--- src/rtl/mips_pkg.sv ---
// Shared MIPS front-end types and default constants for the fetch stage.
package mips_pkg;

    typedef enum logic [1:0] {
        PC_BOOT = 2'd0,
        PC_RUN  = 2'd1,
        PC_HALT = 2'd2
    } pc_state_t;

    localparam int unsigned PC_ADDR_W    = 32;
    localparam int unsigned PC_INC_STEP  = 4;
    localparam logic [31:0] PC_RESET_VEC = 32'h0000_0000;
    localparam logic [31:0] PC_EXC_VEC   = 32'h8000_0180;

endpackage

--- src/rtl/pc_next_sel.sv ---
// Combinational next-PC priority mux: exception > jump > branch > stall/halt hold > increment.
// Optional target alignment check under PC_ALIGN_CHK_EN.
module pc_next_sel
    import mips_pkg::*;
#(
    parameter int unsigned      ADDR_W   = PC_ADDR_W,
    parameter int unsigned      INC_STEP = PC_INC_STEP,
    parameter logic [ADDR_W-1:0] EXC_VEC = ADDR_W'(PC_EXC_VEC)
) (
    input  pc_state_t           state_i,
    input  logic [ADDR_W-1:0]   pc_i,
    input  logic                stall_i,
    input  logic                branch_i,
    input  logic [ADDR_W-1:0]   branch_tgt_i,
    input  logic                jump_i,
    input  logic [ADDR_W-1:0]   jump_tgt_i,
    input  logic                exc_i,
    input  logic                halt_i,
    output logic [ADDR_W-1:0]   pc_inc_c,
    output logic [ADDR_W-1:0]   pc_c,
    output logic                epc_load_c,
    output logic [ADDR_W-1:0]   epc_c,
    output logic                misalign_c
);

    logic [ADDR_W-1:0] tgt;
    logic              bad_tgt;

    assign pc_inc_c = pc_i + ADDR_W'(INC_STEP);

    always_comb begin
        tgt        = jump_i ? jump_tgt_i : branch_tgt_i;
        bad_tgt    = 1'b0;
`ifdef PC_ALIGN_CHK_EN
        bad_tgt    = (jump_i || branch_i) && (tgt[1:0] != 2'b00);
`endif
        pc_c       = pc_i;
        epc_load_c = 1'b0;
        epc_c      = pc_i;
        misalign_c = 1'b0;
        case (state_i)
            PC_RUN: begin
                if (exc_i) begin
                    pc_c       = EXC_VEC;
                    epc_load_c = 1'b1;
                end else if (bad_tgt) begin
                    // Misaligned redirect is turned into an exception on the target
                    pc_c       = EXC_VEC;
                    epc_load_c = 1'b1;
                    epc_c      = tgt;
                    misalign_c = 1'b1;
                end else if (jump_i || branch_i) begin
                    pc_c = tgt;
                end else if (!(stall_i || halt_i)) begin
                    pc_c = pc_inc_c;
                end
            end
            PC_HALT: begin
                if (exc_i) begin
                    pc_c       = EXC_VEC;
                    epc_load_c = 1'b1;
                end
            end
            default: ;
        endcase
    end

endmodule

--- src/rtl/pc_unit.sv ---
// Clocked MIPS fetch program counter with BOOT/RUN/HALT control and EPC capture.
// Optional misaligned-target trap enabled by defining PC_ALIGN_CHK_EN.
module pc_unit
    import mips_pkg::*;
#(
    parameter int unsigned       ADDR_W    = PC_ADDR_W,
    parameter int unsigned       INC_STEP  = PC_INC_STEP,
    parameter logic [ADDR_W-1:0] RESET_VEC = ADDR_W'(PC_RESET_VEC),
    parameter logic [ADDR_W-1:0] EXC_VEC   = ADDR_W'(PC_EXC_VEC)
) (
    input  logic                clk,
    input  logic                rst_n,
    input  logic                stall_i,
    input  logic                branch_i,
    input  logic [ADDR_W-1:0]   branch_tgt_i,
    input  logic                jump_i,
    input  logic [ADDR_W-1:0]   jump_tgt_i,
    input  logic                exc_i,
    input  logic                halt_i,
    input  logic                resume_i,
    output logic [ADDR_W-1:0]   pc_o,
    output logic [ADDR_W-1:0]   pc_next_o,
    output logic                pc_valid_o,
    output logic [ADDR_W-1:0]   epc_o
`ifdef PC_ALIGN_CHK_EN
    ,
    output logic                misalign_o
`endif
);

    pc_state_t         state_q, state_d;
    logic [ADDR_W-1:0] pc_q, pc_d;
    logic [ADDR_W-1:0] epc_q, epc_d;
    logic              valid_q, valid_d;
    logic [ADDR_W-1:0] pc_sel_c, epc_sel_c, pc_inc_c;
    logic              epc_load_c, misalign_c;

    pc_next_sel #(
        .ADDR_W   (ADDR_W),
        .INC_STEP (INC_STEP),
        .EXC_VEC  (EXC_VEC)
    ) u_sel (
        .state_i      (state_q),
        .pc_i         (pc_q),
        .stall_i      (stall_i),
        .branch_i     (branch_i),
        .branch_tgt_i (branch_tgt_i),
        .jump_i       (jump_i),
        .jump_tgt_i   (jump_tgt_i),
        .exc_i        (exc_i),
        .halt_i       (halt_i),
        .pc_inc_c     (pc_inc_c),
        .pc_c         (pc_sel_c),
        .epc_load_c   (epc_load_c),
        .epc_c        (epc_sel_c),
        .misalign_c   (misalign_c)
    );

    // Next-state: exceptions (real or misalign traps) keep the unit running
    always_comb begin
        state_d = state_q;
        pc_d    = pc_sel_c;
        epc_d   = epc_load_c ? epc_sel_c : epc_q;
        case (state_q)
            PC_BOOT: state_d = PC_RUN;
            PC_RUN:  if (halt_i && !exc_i && !misalign_c) state_d = PC_HALT;
            PC_HALT: if (resume_i || exc_i) state_d = PC_RUN;
            default: state_d = PC_BOOT;
        endcase
        valid_d = (state_d == PC_RUN);
    end

    always_ff @(posedge clk or negedge rst_n) begin
        if (!rst_n) begin
            state_q <= PC_BOOT;
            pc_q    <= RESET_VEC;
            epc_q   <= '0;
            valid_q <= 1'b0;
        end else begin
            state_q <= state_d;
            pc_q    <= pc_d;
            epc_q   <= epc_d;
            valid_q <= valid_d;
        end
    end

`ifdef PC_ALIGN_CHK_EN
    logic misalign_q;

    always_ff @(posedge clk or negedge rst_n) begin
        if (!rst_n) misalign_q <= 1'b0;
        else        misalign_q <= misalign_c;
    end

    assign misalign_o = misalign_q;
`endif

    assign pc_o       = pc_q;
    assign pc_next_o  = pc_inc_c;
    assign pc_valid_o = valid_q;
    assign epc_o      = epc_q;

endmodule

--- config.mk ---
export PLATFORM = asap7
export DESIGN_NAME = pc_unit
export DESIGN_NICKNAME = d
export VERILOG_FILES = /design/src/rtl/mips_pkg.sv /design/src/rtl/pc_next_sel.sv /design/src/rtl/pc_unit.sv
export SDC_FILE = /design/constraint.sdc
export NUM_CORES = 1
export LEC_CHECK = 0
export BUFFER_PORTS_ARGS = -buffer_cell BUFx4_ASAP7_75t_R
export CORE_MARGIN = 2
export CORE_UTILIZATION = 35
export CORNER = TC
export CTS_CLUSTER_DIAMETER = 25
export CTS_CLUSTER_SIZE = 20
export DETAILED_ROUTE_END_ITERATION = 8
export GPL_ROUTABILITY_DRIVEN = 0
export SYNTH_ARGS = -nofsm -noshare
export SYNTH_HDL_FRONTEND = slang
export SYNTH_SLANG_ARGS = --single-unit
--- constraint.sdc ---
# times in ps, capacitances in fF
create_clock -name clk -period 385 [get_ports clk]
set_input_delay 38.5 -clock clk [delete_from_list [all_inputs] [get_ports clk]]
set_output_delay 38.5 -clock clk [all_outputs]
set_load 5 [all_outputs]
=== Word-level counts from Yosys, hierarchy flattened ===
Cells that the tools add are included.

* $add $sub $neg: 1
* Eq/ne operators: 5
* Mux-type cells: 11
* Reduce and logical (&&, ||, !) cells: 9

{| class="wikitable"
|+ Operators with widths
! operator !! number
|-
| 32-bit 2-to-1 mux || 5
|-
| 32-bit one-hot mux with 2 select lines || 1
|-
| 32-bit by 3-bit adder with 32-bit output, second input constant || 1
|-
| 2-bit one-hot mux with 3 select lines || 1
|-
| 2-bit by 1-bit equality test with 1-bit output, second input constant || 2
|-
| 2-bit 2-to-1 mux || 2
|-
| 4-bit by 3-bit inequality test with 1-bit output, second input constant || 1
|-
| 1-bit logical OR || 3
|-
| 3-bit AND reduction || 1
|-
| 2-bit equality test, second input constant || 1
|-
| 2-bit logical NOT || 1
|-
| 1-bit 2-to-1 mux || 2
|-
| 2-bit inequality test, second input constant || 1
|-
| 2-bit nonzero test || 1
|-
| 2-bit OR reduction || 1
|-
| 1-bit logical AND || 1
|-
| 1-bit logical NOT || 1
|}

* Bits in registers: 67
* Input bits: 72
* Output and inout bits: 97
* Logic and storage cells: 30

=== Longest topological paths before layout ===
Gate-level depths: netlist of run 1.

* Depth in word-level cells: 5
* Depth in mapped cells: 8
* Gate-level depth less buffers: 6

=== Hierarchy ===
Synthesis of run 1 repeated with hierarchy kept, for this count alone.

* Cells, all modules: 550
* Area, all modules: 71.019 um2

{| class="wikitable"
|+ By module, submodules not included
! module !! instances !! cells an instance !! area each (um2) !! sequential area each (um2)
|-
| pc_unit || 1 || 213 || 35.983 || 25.019
|-
| pc_next_sel || 1 || 337 || 35.036 || 0.000
|}

=== Least setup slack after synthesis of run 1 ===
OpenSTA, ideal clock, no wires.

* Path type: reg2reg
* Start: reg pc_q[2], in the netlist pc_o[2]
* End: reg pc_q[23], in the netlist pc_o[23]
* Setup time: 8.7 ps
* Arrival: 385.5 ps
* Data required time: 376.3 ps
* Path slack: -9.2 ps
* Cell stages (with the launch flop): 9
* Path buffers: 2
* Clock period less this slack: 394.2 ps
* Cells stage by stage: DFFASRHQNx1 BUFx3 OR5x1 OR3x1 BUFx3 NOR2x1 XNOR2x2 AO222x2 AO22x1

* Word-level cells in the longest chain between the ends: 5

{| class="wikitable"
|+ Ends and longest elaborated chain
! element !! line !! text
|-
| start, declared || pc_unit.sv:32 || <nowiki>logic [ADDR_W-1:0] pc_q, pc_d;</nowiki>
|-
| start signal, assigned || pc_unit.sv:81 || <nowiki>pc_q <= pc_d;</nowiki>
|-
| 32-bit by 3-bit adder with 32-bit output || pc_next_sel.sv:29 || <nowiki>assign pc_inc_c = pc_i + ADDR_W'(INC_STEP);</nowiki>
|-
| via pc_next_o[23] || pc_unit.sv:22 || <nowiki>output logic [ADDR_W-1:0] pc_next_o,</nowiki>
|-
| 32-bit 2-to-1 mux || pc_next_sel.sv:54 || <nowiki>end else if (!(stall_i || halt_i)) begin</nowiki>
|-
| 32-bit 2-to-1 mux || pc_next_sel.sv:52 || <nowiki>end else if (jump_i || branch_i) begin</nowiki>
|-
| 32-bit 2-to-1 mux || pc_next_sel.sv:43 || <nowiki>if (exc_i) begin</nowiki>
|-
| 32-bit one-hot mux with 2 select lines || pc_next_sel.sv:41 || <nowiki>case (state_i)</nowiki>
|}

The timed path passes the listed nets, and every way through them passes these cells. The select of a mux whose other input is x is not followed.
A chain may end at the register's enable or synchronous reset.

=== Worst setup path after layout of run 1 ===
* Start: reg pc_q[3], in the netlist pc_o[3]
* End: out pc_next_o[31]

* Word-level cells in the longest chain between the ends: 1

{| class="wikitable"
|+ Ends and longest elaborated chain
! element !! line
|-
| 32-bit by 3-bit adder with 32-bit output || pc_next_sel.sv:29
|-
| end, declared || pc_unit.sv:22
|}

No other way between the ends.

==> metrics.md, run 1 <==
| Metric | Value |
|---|---|
| Number of top-level design ports | `~170` |
| Flip-flop and latch count after synthesis | `66` |
| Nature of the critical path endpoint | `output port` |
| Number of H-tree levels | `3` |
| Global-route wire length before repair | `a little over 3000 microns` |
| Num CTS Buffers | `9` |
| Final Hold Fails | `0` |
| CTS tree | `built` |
| Cell taking the most area after synthesis | `DFFASRHQNx1_ASAP7_75t_R` |
| Proportion of layout cells with a drive suffix above 1 | `48.1%` |
| Worst hold margin | `0.198 ps` |
| Count of nets after finishing | `780` |
| Clock-pin slew reported for the worst setup and hold paths after clock tree synthesis | `roughly 22 ps` |
| Highest achievable clock rate | `2450 MHz` |
| Total Die Area | `296 sq um` |
| Final WS setup | `-22.8 ps` |
| Half-perimeter wire length after detailed placement | `1570 microns` |
| Mapped Avg Cell Area | `0.133 sq um` |
| RSZ-0062 raised after global routing | `true` |
| Maximum fanout count along the critical path | `5` |
| Floorplan Core Area | `170 sq um` |
| Peak VDD IR | `2.41 mV` |
| Post-synthesis instance area | `slightly above 60 sq um` |
| Final worst path period share | `106%` |
| Post-Place Worst Slack | `24.8 ps` |
| Detailed-router iteration count before antenna repair | `4` |
| Pwr per Cell Area | `11500 nW/um^2` |
| Antenna diodes | `0` |
| Max-slew violation count | `0` |
| Count of distinct cell types in the synthesized netlist | `36` |
| Sum of internal, switching and leakage power | `between 1000 and 1500 uW` |
| Buffer levels on the longest clock path | `2` |
| DRT iter0 DRCs | `between 150 and 200` |
| Largest net degree at the start of global routing | `67` |
| Share of the yosys chip area belonging to registers | `between 40% and 50%` |
| Required time at the endpoint of the critical path | `347 ps` |
| Launching instance or port of the critical path | `pc_o[3]$_DFFE_PN0P_` |
| Minimum period implied by the final worst setup slack | `408 ps` |
| Kind of start point of the critical path | `flop` |
| Sinks on the clock net | `66` |
| Failing checks | `negative setup slack` |
| Fill cell total of the finished layout | `930` |
| WL/cell | `2.52 microns` |
| Static Leak | `0.0727 uW` |
| Top cells by area in the synthesized netlist | `DFFASRHQNx1_ASAP7_75t_R (41%), AO21x1_ASAP7_75t_R (9.7%), OA21x2_ASAP7_75t_R (7.8%)` |
| Worst-case headroom to the max-slew limit | `between 40% and 50%` |
| Worst R2R Start | `pc_valid_o$_DFF_PN0_` |
| YS warnings | `1` |
| Floorplan die height | `17.2 microns` |
| Max-cap violation count | `0` |
| GR Overflow Total | `0` |
| Actual slew at the worst max-slew pin | `around 180 ps` |
| Post-CTS Hold Buffers | `0` |
| Crit Path Class | `reg -> out` |
| Post-Syn Instances | `458` |
| Arrival time worst endpoint | `around 370 ps` |
| Worst-Skew Late Latency | `62 ps` |
| Layout overhead on the synthesized area | `43.7%` |
| Setup-failing EPs final | `11` |
| Detail-routed via count per cell | `6.78` |
| Detail Route Antenna Nets | `0` |
| All-layer global routing usage | `8.16%` |
| Effective utilization at floorplan | `35.9%` |
| Result of the run | `complete, but fails checks` |
| Site row count | `48` |
| Clock tree root buffer cell | `BUFx4_ASAP7_75t_R` |
| Count of input and output buffers | `~170` |
| Routed WL | `roughly 2000 microns` |
| Total Neg Setup Slack | `-123 ps` |
| Vias in the first global route | `about 5000` |
| Setup clock skew after layout | `3.66 ps` |
| Top-area cell type share of the netlist area | `roughly two fifths` |
| Die X | `around 17 microns` |
| Final core utilization | `between 50 and 60%` |
| Via total after detailed routing | `5486` |
| Class of the most critical hold timing path | `in -> async` |
| DRC errors left | `0` |
==> critical path, stage by stage, from the launching register on <==
cell,delay (ps)
DFFASRHQNx1_ASAP7_75t_R,66
OR5x1_ASAP7_75t_R,52
OR3x1_ASAP7_75t_R,39
BUFx3_ASAP7_75t_R,23
OR3x2_ASAP7_75t_R,43
NOR3x1_ASAP7_75t_R,20
XNOR2x2_ASAP7_75t_R,41
BUFx6f_ASAP7_75t_R,20
==> power by group <==
| group | internal [uW] | switching (uW) |
|---|---|---|
| sequential | 251 | 30.0 |
| clock | 78.6 | 73.1 |
| combinational | 268 | 306 |
| total | 598 | 409 |
==> cell type report <==
type / count / area [sq um] / area share, %
multi-input combinational: 287 / 30.6 / 34.8
tap: 96 / 2.80 / 3.19
clock buffer: 15 / 1.69 / 1.92
timing repair buffer: 207 / 21.7 / 24.7
sequential: 66 / 25.0 / 28.5
inverter: 71 / 3.12 / 3.55
tie: 66 / 2.89 / 3.29
clock inverter: 1 / 0.0729 / 0.0830
==> cells in the final DEF, fill, tap and decap left out, drive strengths merged, types with 10 or more instances in the layout <==
master	n
AND2	31
AND3	11
AO21	68
AO22	11
AO221	15
BUF	222
DFFASRHQN	66
INV	72
NOR2	10
OA21	47
OR3	19
TIEHI	66
XNOR2	17
==> stage by stage <==
step,area [sq um],cells
global placement,83.4,776
CTS,87.0,801
finish,87.9,809
detailed placement,83.4,776
global route,87.9,809
floorplan,64.1,523
==> Yosys cell counts, drive strengths merged <==
master      n
AND2       31
AND3       11
AO21       68
AO22       11
AO221      15
AO222       4
AO32        2
AO33        1
AOI21       7
AOI22       1
BUF        33
DFFASRHQN  66
INV        71
NAND2       4
NOR2       10
NOR3        3
OA21       47
OA211       3
OA22        1
OA31        1
OAI21       9
OAI22       1
OR2         9
OR3        19
OR4         6
OR5         4
TIEHI       1
XNOR2      17
XOR2        2
==> per-layer routing <==
metal  track usage [%]  wire [microns]
M7                   0               0
M6                   0               0
M5                3.83             130
M4                4.09             264
M3                14.4             875
M2                18.0             771
==> final timing paths <==
check	endpoint	slack (ps)	cells past startpoint
setup / recovery	pc_next_o[31]	-23	7
hold / removal	epc_o[1]$_DFFE_PN0P_	0.2	1
setup reg to reg	pc_o[4]$_DFFE_PN0P_	45	6
hold reg to reg	pc_o[0]$_DFFE_PN0P_	56	1
max in group asynchronous	epc_o[13]$_DFFE_PN0P_	336	1
min in group clk	state_q[1]$_DFF_PN0_	6	2
==> flip-flops by register name, indices dropped and copies added (netlist names) <==
name        count
epc_o          32
pc_o           32
pc_valid_o      1
state_q         1
==> cells by family after synthesis <==
| family | share of synthesized area, % |
|---|---|
| other cells | 0.0715 |
| xor+xnor | 5.03 |
| flops | 40.9 |
| compound gates | 30.0 |
| buf+inv | 9.13 |
| simple gates | 14.8 |
==> what timing repair did <==
item | 4_1_cts | 5_1_grt
pin swaps | 17 | 13
setup buffers | 9 | 8
setup endpoints to repair | 19 | 19
gates resized for setup | 37 | 6
No activity file was read; power rests on OpenSTA's default activity.
==> inputs of run 2 (changes only) <==
--- a/config.mk
+++ b/config.mk
@@ -7,5 +7,5 @@
 export LEC_CHECK = 0
 export BUFFER_PORTS_ARGS = -buffer_cell BUFx4_ASAP7_75t_R
-export CORE_MARGIN = 2
+export CORE_MARGIN = 0.5
 export CORE_UTILIZATION = 35
 export CORNER = TC
@@ -14,4 +14,5 @@
 export DETAILED_ROUTE_END_ITERATION = 8
 export GPL_ROUTABILITY_DRIVEN = 0
+export GPL_TIMING_DRIVEN = 0
 export SYNTH_ARGS = -nofsm -noshare
 export SYNTH_HDL_FRONTEND = slang
==> constraint.sdc (replaced) <==
# times in ps, capacitances in fF
create_clock -name clk -period 385 [get_ports clk]
set_input_delay 115.5 -clock clk [delete_from_list [all_inputs] [get_ports clk]]
set_output_delay 115.5 -clock clk [all_outputs]
set_load 5 [all_outputs]
==> metrics.md, run 2 (synthesized netlist as in run 1, its figures left out) <==
| Metric | Value |
|---|---|
| Result of the run | `complete, but fails checks` |
| Failing checks | `negative setup slack` |
| Floorplan Core Area | `171 sq um` |
| Total Die Area | `slightly above 200 sq um` |
| Critical Path Slowest Stage Cell | `DFFASRHQNx1_ASAP7_75t_R` |
| Post-CTS Hold Buffers | `0` |
| Final worst path period share | `129%` |
| Maximum fanout count along the critical path | `5` |
| Worst min-delay path startpoint | `pc_o[0]$_DFFE_PN0P_` |
| Worst hold margin | `56.9 ps` |
| Peak VDD IR | `2.59 mV` |
| M4 wire len | `233 microns` |
| Sinks on the clock net | `66` |
| Highest achievable clock rate | `2020 MHz` |
| Count of cell instances traversed by the critical path | `7` |
| Clock tree root buffer cell | `BUFx4_ASAP7_75t_R` |
| Die X | `14.2 microns` |
| Crit Path Class | `reg -> out` |
| Worst flop-to-flop path endpoint | `pc_o[29]$_DFFE_PN0P_` |
| Arrival time worst endpoint | `379 ps` |
| Antenna diodes | `0` |
| Number of H-tree levels | `3` |
| Worst-Skew Late Latency | `63 ps` |
| Num CTS Buffers | `9` |
| Minimum period implied by the final worst setup slack | `495 ps` |
| Proportion of layout cells with a drive suffix above 1 | `between 50% and 60%` |
| Count of nets after finishing | `803` |
| Max-slew violation count | `0` |
| Leading cell type in the layout, fill and taps excluded | `BUFx4_ASAP7_75t_R` |
| Count of input and output buffers | `~170` |
| Sum of M3 wire segment lengths after detailed routing | `around 850 microns` |
| Vias in the first global route | `5228` |
| Critical-path cell list | `OR5x1, OR5x1, OR3x1, BUFx6f, NOR3x2, XNOR2x2, BUFx6f` |
| Worst hold path endpoint | `pc_o[0]$_DFFE_PN0P_` |
| Worst R2R Start | `pc_o[16]$_DFFE_PN0P_` |
| GR Overflow Total | `0` |
| Nature of the critical path endpoint | `output port` |
| DRC errors left | `0` |
| RSZ-0062 raised after global routing | `true` |
| Setup slack on the worst flop-to-flop path | `about 31 ps` |
| Number of top-level design ports | `approximately 170` |
| Detailed-router iteration count before antenna repair | `4` |
| Detail-routed via count per cell | `6.89` |
| Setup-failing EPs final | `26` |
| Floorplan die height | `approximately 14 microns` |
| Worst-case headroom to the max-slew limit | `45.1%` |
| Clock-pin slew reported for the worst setup and hold paths after clock tree synthesis | `roughly 21 ps` |
| Effective utilization at floorplan | `35.8%` |
| Max-cap violation count | `0` |
| Routed WL | `1870 microns` |
| CP top delay family | `simple AND/OR/NAND/NOR gates` |
| Kind of start point of the critical path | `flop` |
| DRT iter0 DRCs | `144` |
| Static Leak | `between 0.07 and 0.08 uW` |
| Site row count | `48` |
| Hold Path Depth | `1` |
| All-layer global routing usage | `a little under an eighth` |
| WL/cell | `2.25 microns` |
| CP Buf/Inv Count | `2` |
| Non-filler cells in the finished layout | `832` |
| Layout overhead on the synthesized area | `48.2%` |
| Largest net degree at the start of global routing | `67` |
| Actual slew at the worst max-slew pin | `176 ps` |
| Buffer levels on the longest clock path | `2` |
| Detail Route Antenna Nets | `0` |
| Final Hold Fails | `0` |
| M2 Routed Length | `between 700 and 800 microns` |
| Leading cell types in the layout, fill and taps excluded | `BUFx4_ASAP7_75t_R (148), INVx1_ASAP7_75t_R (69), AO21x1_ASAP7_75t_R (68)` |
| Half-perimeter wire length after detailed placement | `1390 microns` |
| Cell Count Post-Placement | `786` |
| Global-route wire length before repair | `2810 microns` |
| Slowest Stage Delay on Critical Path | `69 ps` |
| Number of cells traversed by the worst register-to-register path | `8` |
| Class of the most critical hold timing path | `reg -> reg` |
| CTS tree | `built` |
| Pwr per Cell Area | `11300 nW/um^2` |
| Setup clock skew after layout | `3.70 ps` |
| Final WS setup | `-110 ps` |
| Required time at the endpoint of the critical path | `270 ps` |
| Via total after detailed routing | `roughly 5700` |
==> run 2: changes by cell type in the layout (fill, tap and decap cells not counted), sizes merged <==
| cell | change |
|---|---|
| BUF | +23 |
==> run 2: worst reg2reg max path, stage by stage (launching register included) <==
cell and delay [ps]:
DFFASRHQNx1_ASAP7_75t_R 69, OR5x1_ASAP7_75t_R 59, OR5x1_ASAP7_75t_R 58, OR3x1_ASAP7_75t_R 36, BUFx6f_ASAP7_75t_R 22, BUFx3_ASAP7_75t_R 21
XNOR2x1_ASAP7_75t_R 17, AO221x1_ASAP7_75t_R 33, OA21x2_ASAP7_75t_R 22
==> run 2: power by group <==
part / internal, uW / switching [uW] / leakage (uW) / total (uW)
combinational: 280 / 309 / 0.0637 / 589
sequential: 251 / 30.4 / 0.0114 / 282
clock: 78.5 / 71.0 / 0.00214 / 150
==> run 2: metal layers <==
layer	part of all wire [%]	global-route usage (%)
M7	0	0
M6	0	0
M5	4.1	3.53
M4	12	4.40
M3	45	21.6
M2	38	27.6
==> run 2: how the worst max path moves through the flow <==
stage               endpoint  slack, ps                 start
4_1_cts        pc_next_o[31]       -116  pc_o[13]$_DFFE_PN0P_
6_report       pc_next_o[31]       -110  pc_o[16]$_DFFE_PN0P_
3_5_place_dp   pc_next_o[31]        -87   pc_o[2]$_DFFE_PN0P_
5_1_grt        pc_next_o[31]       -122  pc_o[16]$_DFFE_PN0P_
2_1_floorplan  pc_next_o[31]        -74   pc_o[2]$_DFFE_PN0P_
3_3_place_gp   pc_next_o[31]        -86   pc_o[2]$_DFFE_PN0P_
==> run 2: cell type report <==
type / instances / area [sq um]
tap: 96 / 2.80
tie: 66 / 2.89
inverter: 71 / 3.15
clock inverter: 1 / 0.0729
timing repair buffer: 199 / 21.5
buffer: 31 / 2.41
sequential: 66 / 25.0
clock buffer: 15 / 1.69
fill: 950 / 80.2
multi-input combinational: 287 / 31.1
==> run 2: stage by stage <==
stage / TNS (ps) / area [sq um] / power (uW) / worst slack (ps) / util [%]
detailed placement: -1423 / 84.2 / 846 / -87.3 / 49.3
global placement: -1390 / 84.2 / 844 / -85.6 / 49.3
finish: -1961 / 90.6 / 1020 / -110 / 53.1
floorplan: -1103 / 64.3 / 654 / -74.1 / -
CTS: -2216 / 90.1 / 1020 / -116 / 52.7
global route: -2277 / 90.6 / 1050 / -122 / 53.1
==> run 2: repair_timing <==
| item | 4_1_cts | 5_1_grt |
|---|---|---|
| endpoints found under the setup margin | 28 | 28 |
| gates cloned | 0 | 0 |
| resized for setup | 73 | 2 |
| pin swaps | 24 | 21 |
| setup buffers | 24 | 9 |
==> inputs of run 3 (changes only) <==
CORE_UTILIZATION = 45   (was 35)
PLACE_DENSITY = 0.73   (was unset)
==> metrics.md, run 3 (synthesized netlist as in run 1, its figures left out) <==
| Metric | Value |
|---|---|
| Class of the most critical hold timing path | `reg -> reg` |
| WL/cell | `2.15 microns` |
| Num CTS Buffers | `9` |
| Antenna diodes | `0` |
| Clock tree root buffer cell | `BUFx4_ASAP7_75t_R` |
| Area occupied by multi-input gates | `31.1 sq um` |
| Sum of internal, switching and leakage power | `1020 uW` |
| Required time at the endpoint of the critical path | `~270 ps` |
| Minimum period implied by the final worst setup slack | `just under 500 ps` |
| Routed WL | `1770 microns` |
| Final core utilization | `67.2%` |
| Detail Route Antenna Nets | `0` |
| Kind of start point of the critical path | `flop` |
| Max-slew violation count | `0` |
| Via total after detailed routing | `5672` |
| Largest net degree at the start of global routing | `67` |
| DRT iter0 DRCs | `140` |
| Site row count | `43` |
| Clock-pin slew reported for the worst setup and hold paths after clock tree synthesis | `21 ps` |
| Post-CTS Hold Buffers | `0` |
| Sinks on the clock net | `66` |
| Number of top-level design ports | `approximately 170` |
| Buffer levels on the longest clock path | `2` |
| Layout overhead on the synthesized area | `48.3%` |
| RSZ-0062 raised after global routing | `true` |
| Number of H-tree levels | `3` |
| Effective utilization at floorplan | `45.4%` |
| Final worst path period share | `126%` |
| Worst-Skew Late Latency | `63 ps` |
| Peak VDD IR | `~4.3 mV` |
| Hold Path Depth | `1` |
| Nature of the critical path endpoint | `output port` |
| Result of the run | `complete, but fails checks` |
| Non-filler cells in the finished layout | `824` |
| Leading cell type in the layout, fill and taps excluded | `BUFx4_ASAP7_75t_R` |
| Count of nets after finishing | `between 800 and 900` |
| Cell Count Post-Placement | `between 700 and 800` |
| Proportion of layout cells with a drive suffix above 1 | `between 50% and 60%` |
| Failing checks | `negative setup slack` |
| Setup slack on the worst flop-to-flop path | `39 ps` |
| Pwr per Cell Area | `about 11000 nW/um^2` |
| Actual slew at the worst max-slew pin | `176 ps` |
| Total Die Area | `160 sq um` |
| Worst-case headroom to the max-slew limit | `45.1%` |
| Count of input and output buffers | `167` |
| Vias in the first global route | `between 5000 and 6000` |
| Setup-failing EPs final | `26` |
| Area taken by flip-flops and latches | `25.0 sq um` |
| Max-cap violation count | `0` |
| Die X | `about 13 microns` |
| Maximum fanout count along the critical path | `5` |
| All-layer global routing usage | `between 10% and 20%` |
| Crit Path Class | `reg -> out` |
| Final Hold Fails | `0` |
| Final WS setup | `-99.6 ps` |
| Detailed-router iteration count before antenna repair | `4` |
| Arrival time worst endpoint | `369 ps` |
| Setup clock skew after layout | `4.25 ps` |
| Highest achievable clock rate | `2060 MHz` |
| Detail-routed via count per cell | `6.88` |
| Static Leak | `0.0783 uW` |
| Leading cell types in the layout, fill and taps excluded | `BUFx4_ASAP7_75t_R (148), INVx1_ASAP7_75t_R (69), AO21x1_ASAP7_75t_R (68)` |
| Fill cell total of the finished layout | `764` |
| Floorplan Core Area | `around 130 sq um` |
| Floorplan die height | `12.7 microns` |
| GR Overflow Total | `0` |
| Number of cells traversed by the worst register-to-register path | `8` |
| CTS tree | `built` |
| DRC errors left | `0` |
| Half-perimeter wire length after detailed placement | `roughly 1300 microns` |
| Global-route wire length before repair | `2730 microns` |
[run 3: cell count changes in the layout (fill, tap and decap cells not counted)]
cell,previous run,this run
INVx3_ASAP7_75t_R,2,1
BUFx2_ASAP7_75t_R,32,30
INVx4_ASAP7_75t_R,0,1
BUFx3_ASAP7_75t_R,25,27
BUFx10_ASAP7_75t_R,1,2
BUFx8_ASAP7_75t_R,2,1
BUFx4f_ASAP7_75t_R,0,1
BUFx6f_ASAP7_75t_R,37,38
[run 3: power breakdown]
| group | leakage, uW | internal (uW) | switching (uW) | total, uW |
|---|---|---|---|---|
| registers | 0.0114 | 251 | 30.6 | 282 |
| logic | 0.0648 | 280 | 308 | 587 |
| clock network | 0.00210 | 76.0 | 72.8 | 149 |
[run 3: area by class of cell]
type / instances / share of cell area (%)
Clock buffer: 13 / 1.74
Timing Repair Buffer: 203 / 24.2
Sequential cell: 66 / 27.6
Buffer: 31 / 2.65
Clock inverter: 1 / 0.0965
Tie cell: 66 / 3.18
Inverter: 71 / 3.47
Multi-Input combinational cell: 287 / 34.3
Tap cell: 86 / 2.77
[run 3: through the flow]
stage / setup WS, ps / hold slack [ps] / instance area (sq um) / TNS, ps
floorplan: -74.1 / 54.8 / 64.3 / -1103
finish: -99.6 / 56.4 / 90.6 / -1937
global placement: -83.7 / 57.2 / 83.9 / -1282
global route: -111 / 58.7 / 90.6 / -2242
CTS: -107 / 56.9 / 89.7 / -2140
detailed placement: -86.1 / 57.3 / 83.9 / -1309
[run 3: critical path, cell delays in order (launching register included)]
cell and delay (ps):
DFFASRHQNx1_ASAP7_75t_R 65, OR5x1_ASAP7_75t_R 58, OR5x1_ASAP7_75t_R 53, OR3x1_ASAP7_75t_R 35
BUFx6f_ASAP7_75t_R 23, NOR3x2_ASAP7_75t_R 12, XNOR2x2_ASAP7_75t_R 40, BUFx6f_ASAP7_75t_R 20
[run 3: repair_timing]
action	CTS	global route
setup endpoints to repair	27	28
setup buffers	25	11
pin swaps	23	20
resized for setup	71	5
[run 3: routing by layer]
layer / global-route usage, % / wire length, microns / part of all wire [%]
M2: 31.1 / 633 / 36
M3: 26.7 / 851 / 48
M4: 4.25 / 207 / 12
M6: 0 / 0 / 0
M7: 0 / 0 / 0
M5: 4.68 / 77 / 4.4
[run 3: final timing paths]
check / from / endpoint
max: pc_o[12]$_DFFE_PN0P_ / pc_next_o[31]
min: pc_o[1]$_DFFE_PN0P_ / pc_o[1]$_DFFE_PN0P_
max reg2reg: pc_o[2]$_DFFE_PN0P_ / pc_o[17]$_DFFE_PN0P_
min reg2reg: pc_o[1]$_DFFE_PN0P_ / pc_o[1]$_DFFE_PN0P_
max in group asynchronous: rst_n / epc_o[27]$_DFFE_PN0P_
min in group asynchronous: rst_n / epc_o[6]$_DFFE_PN0P_
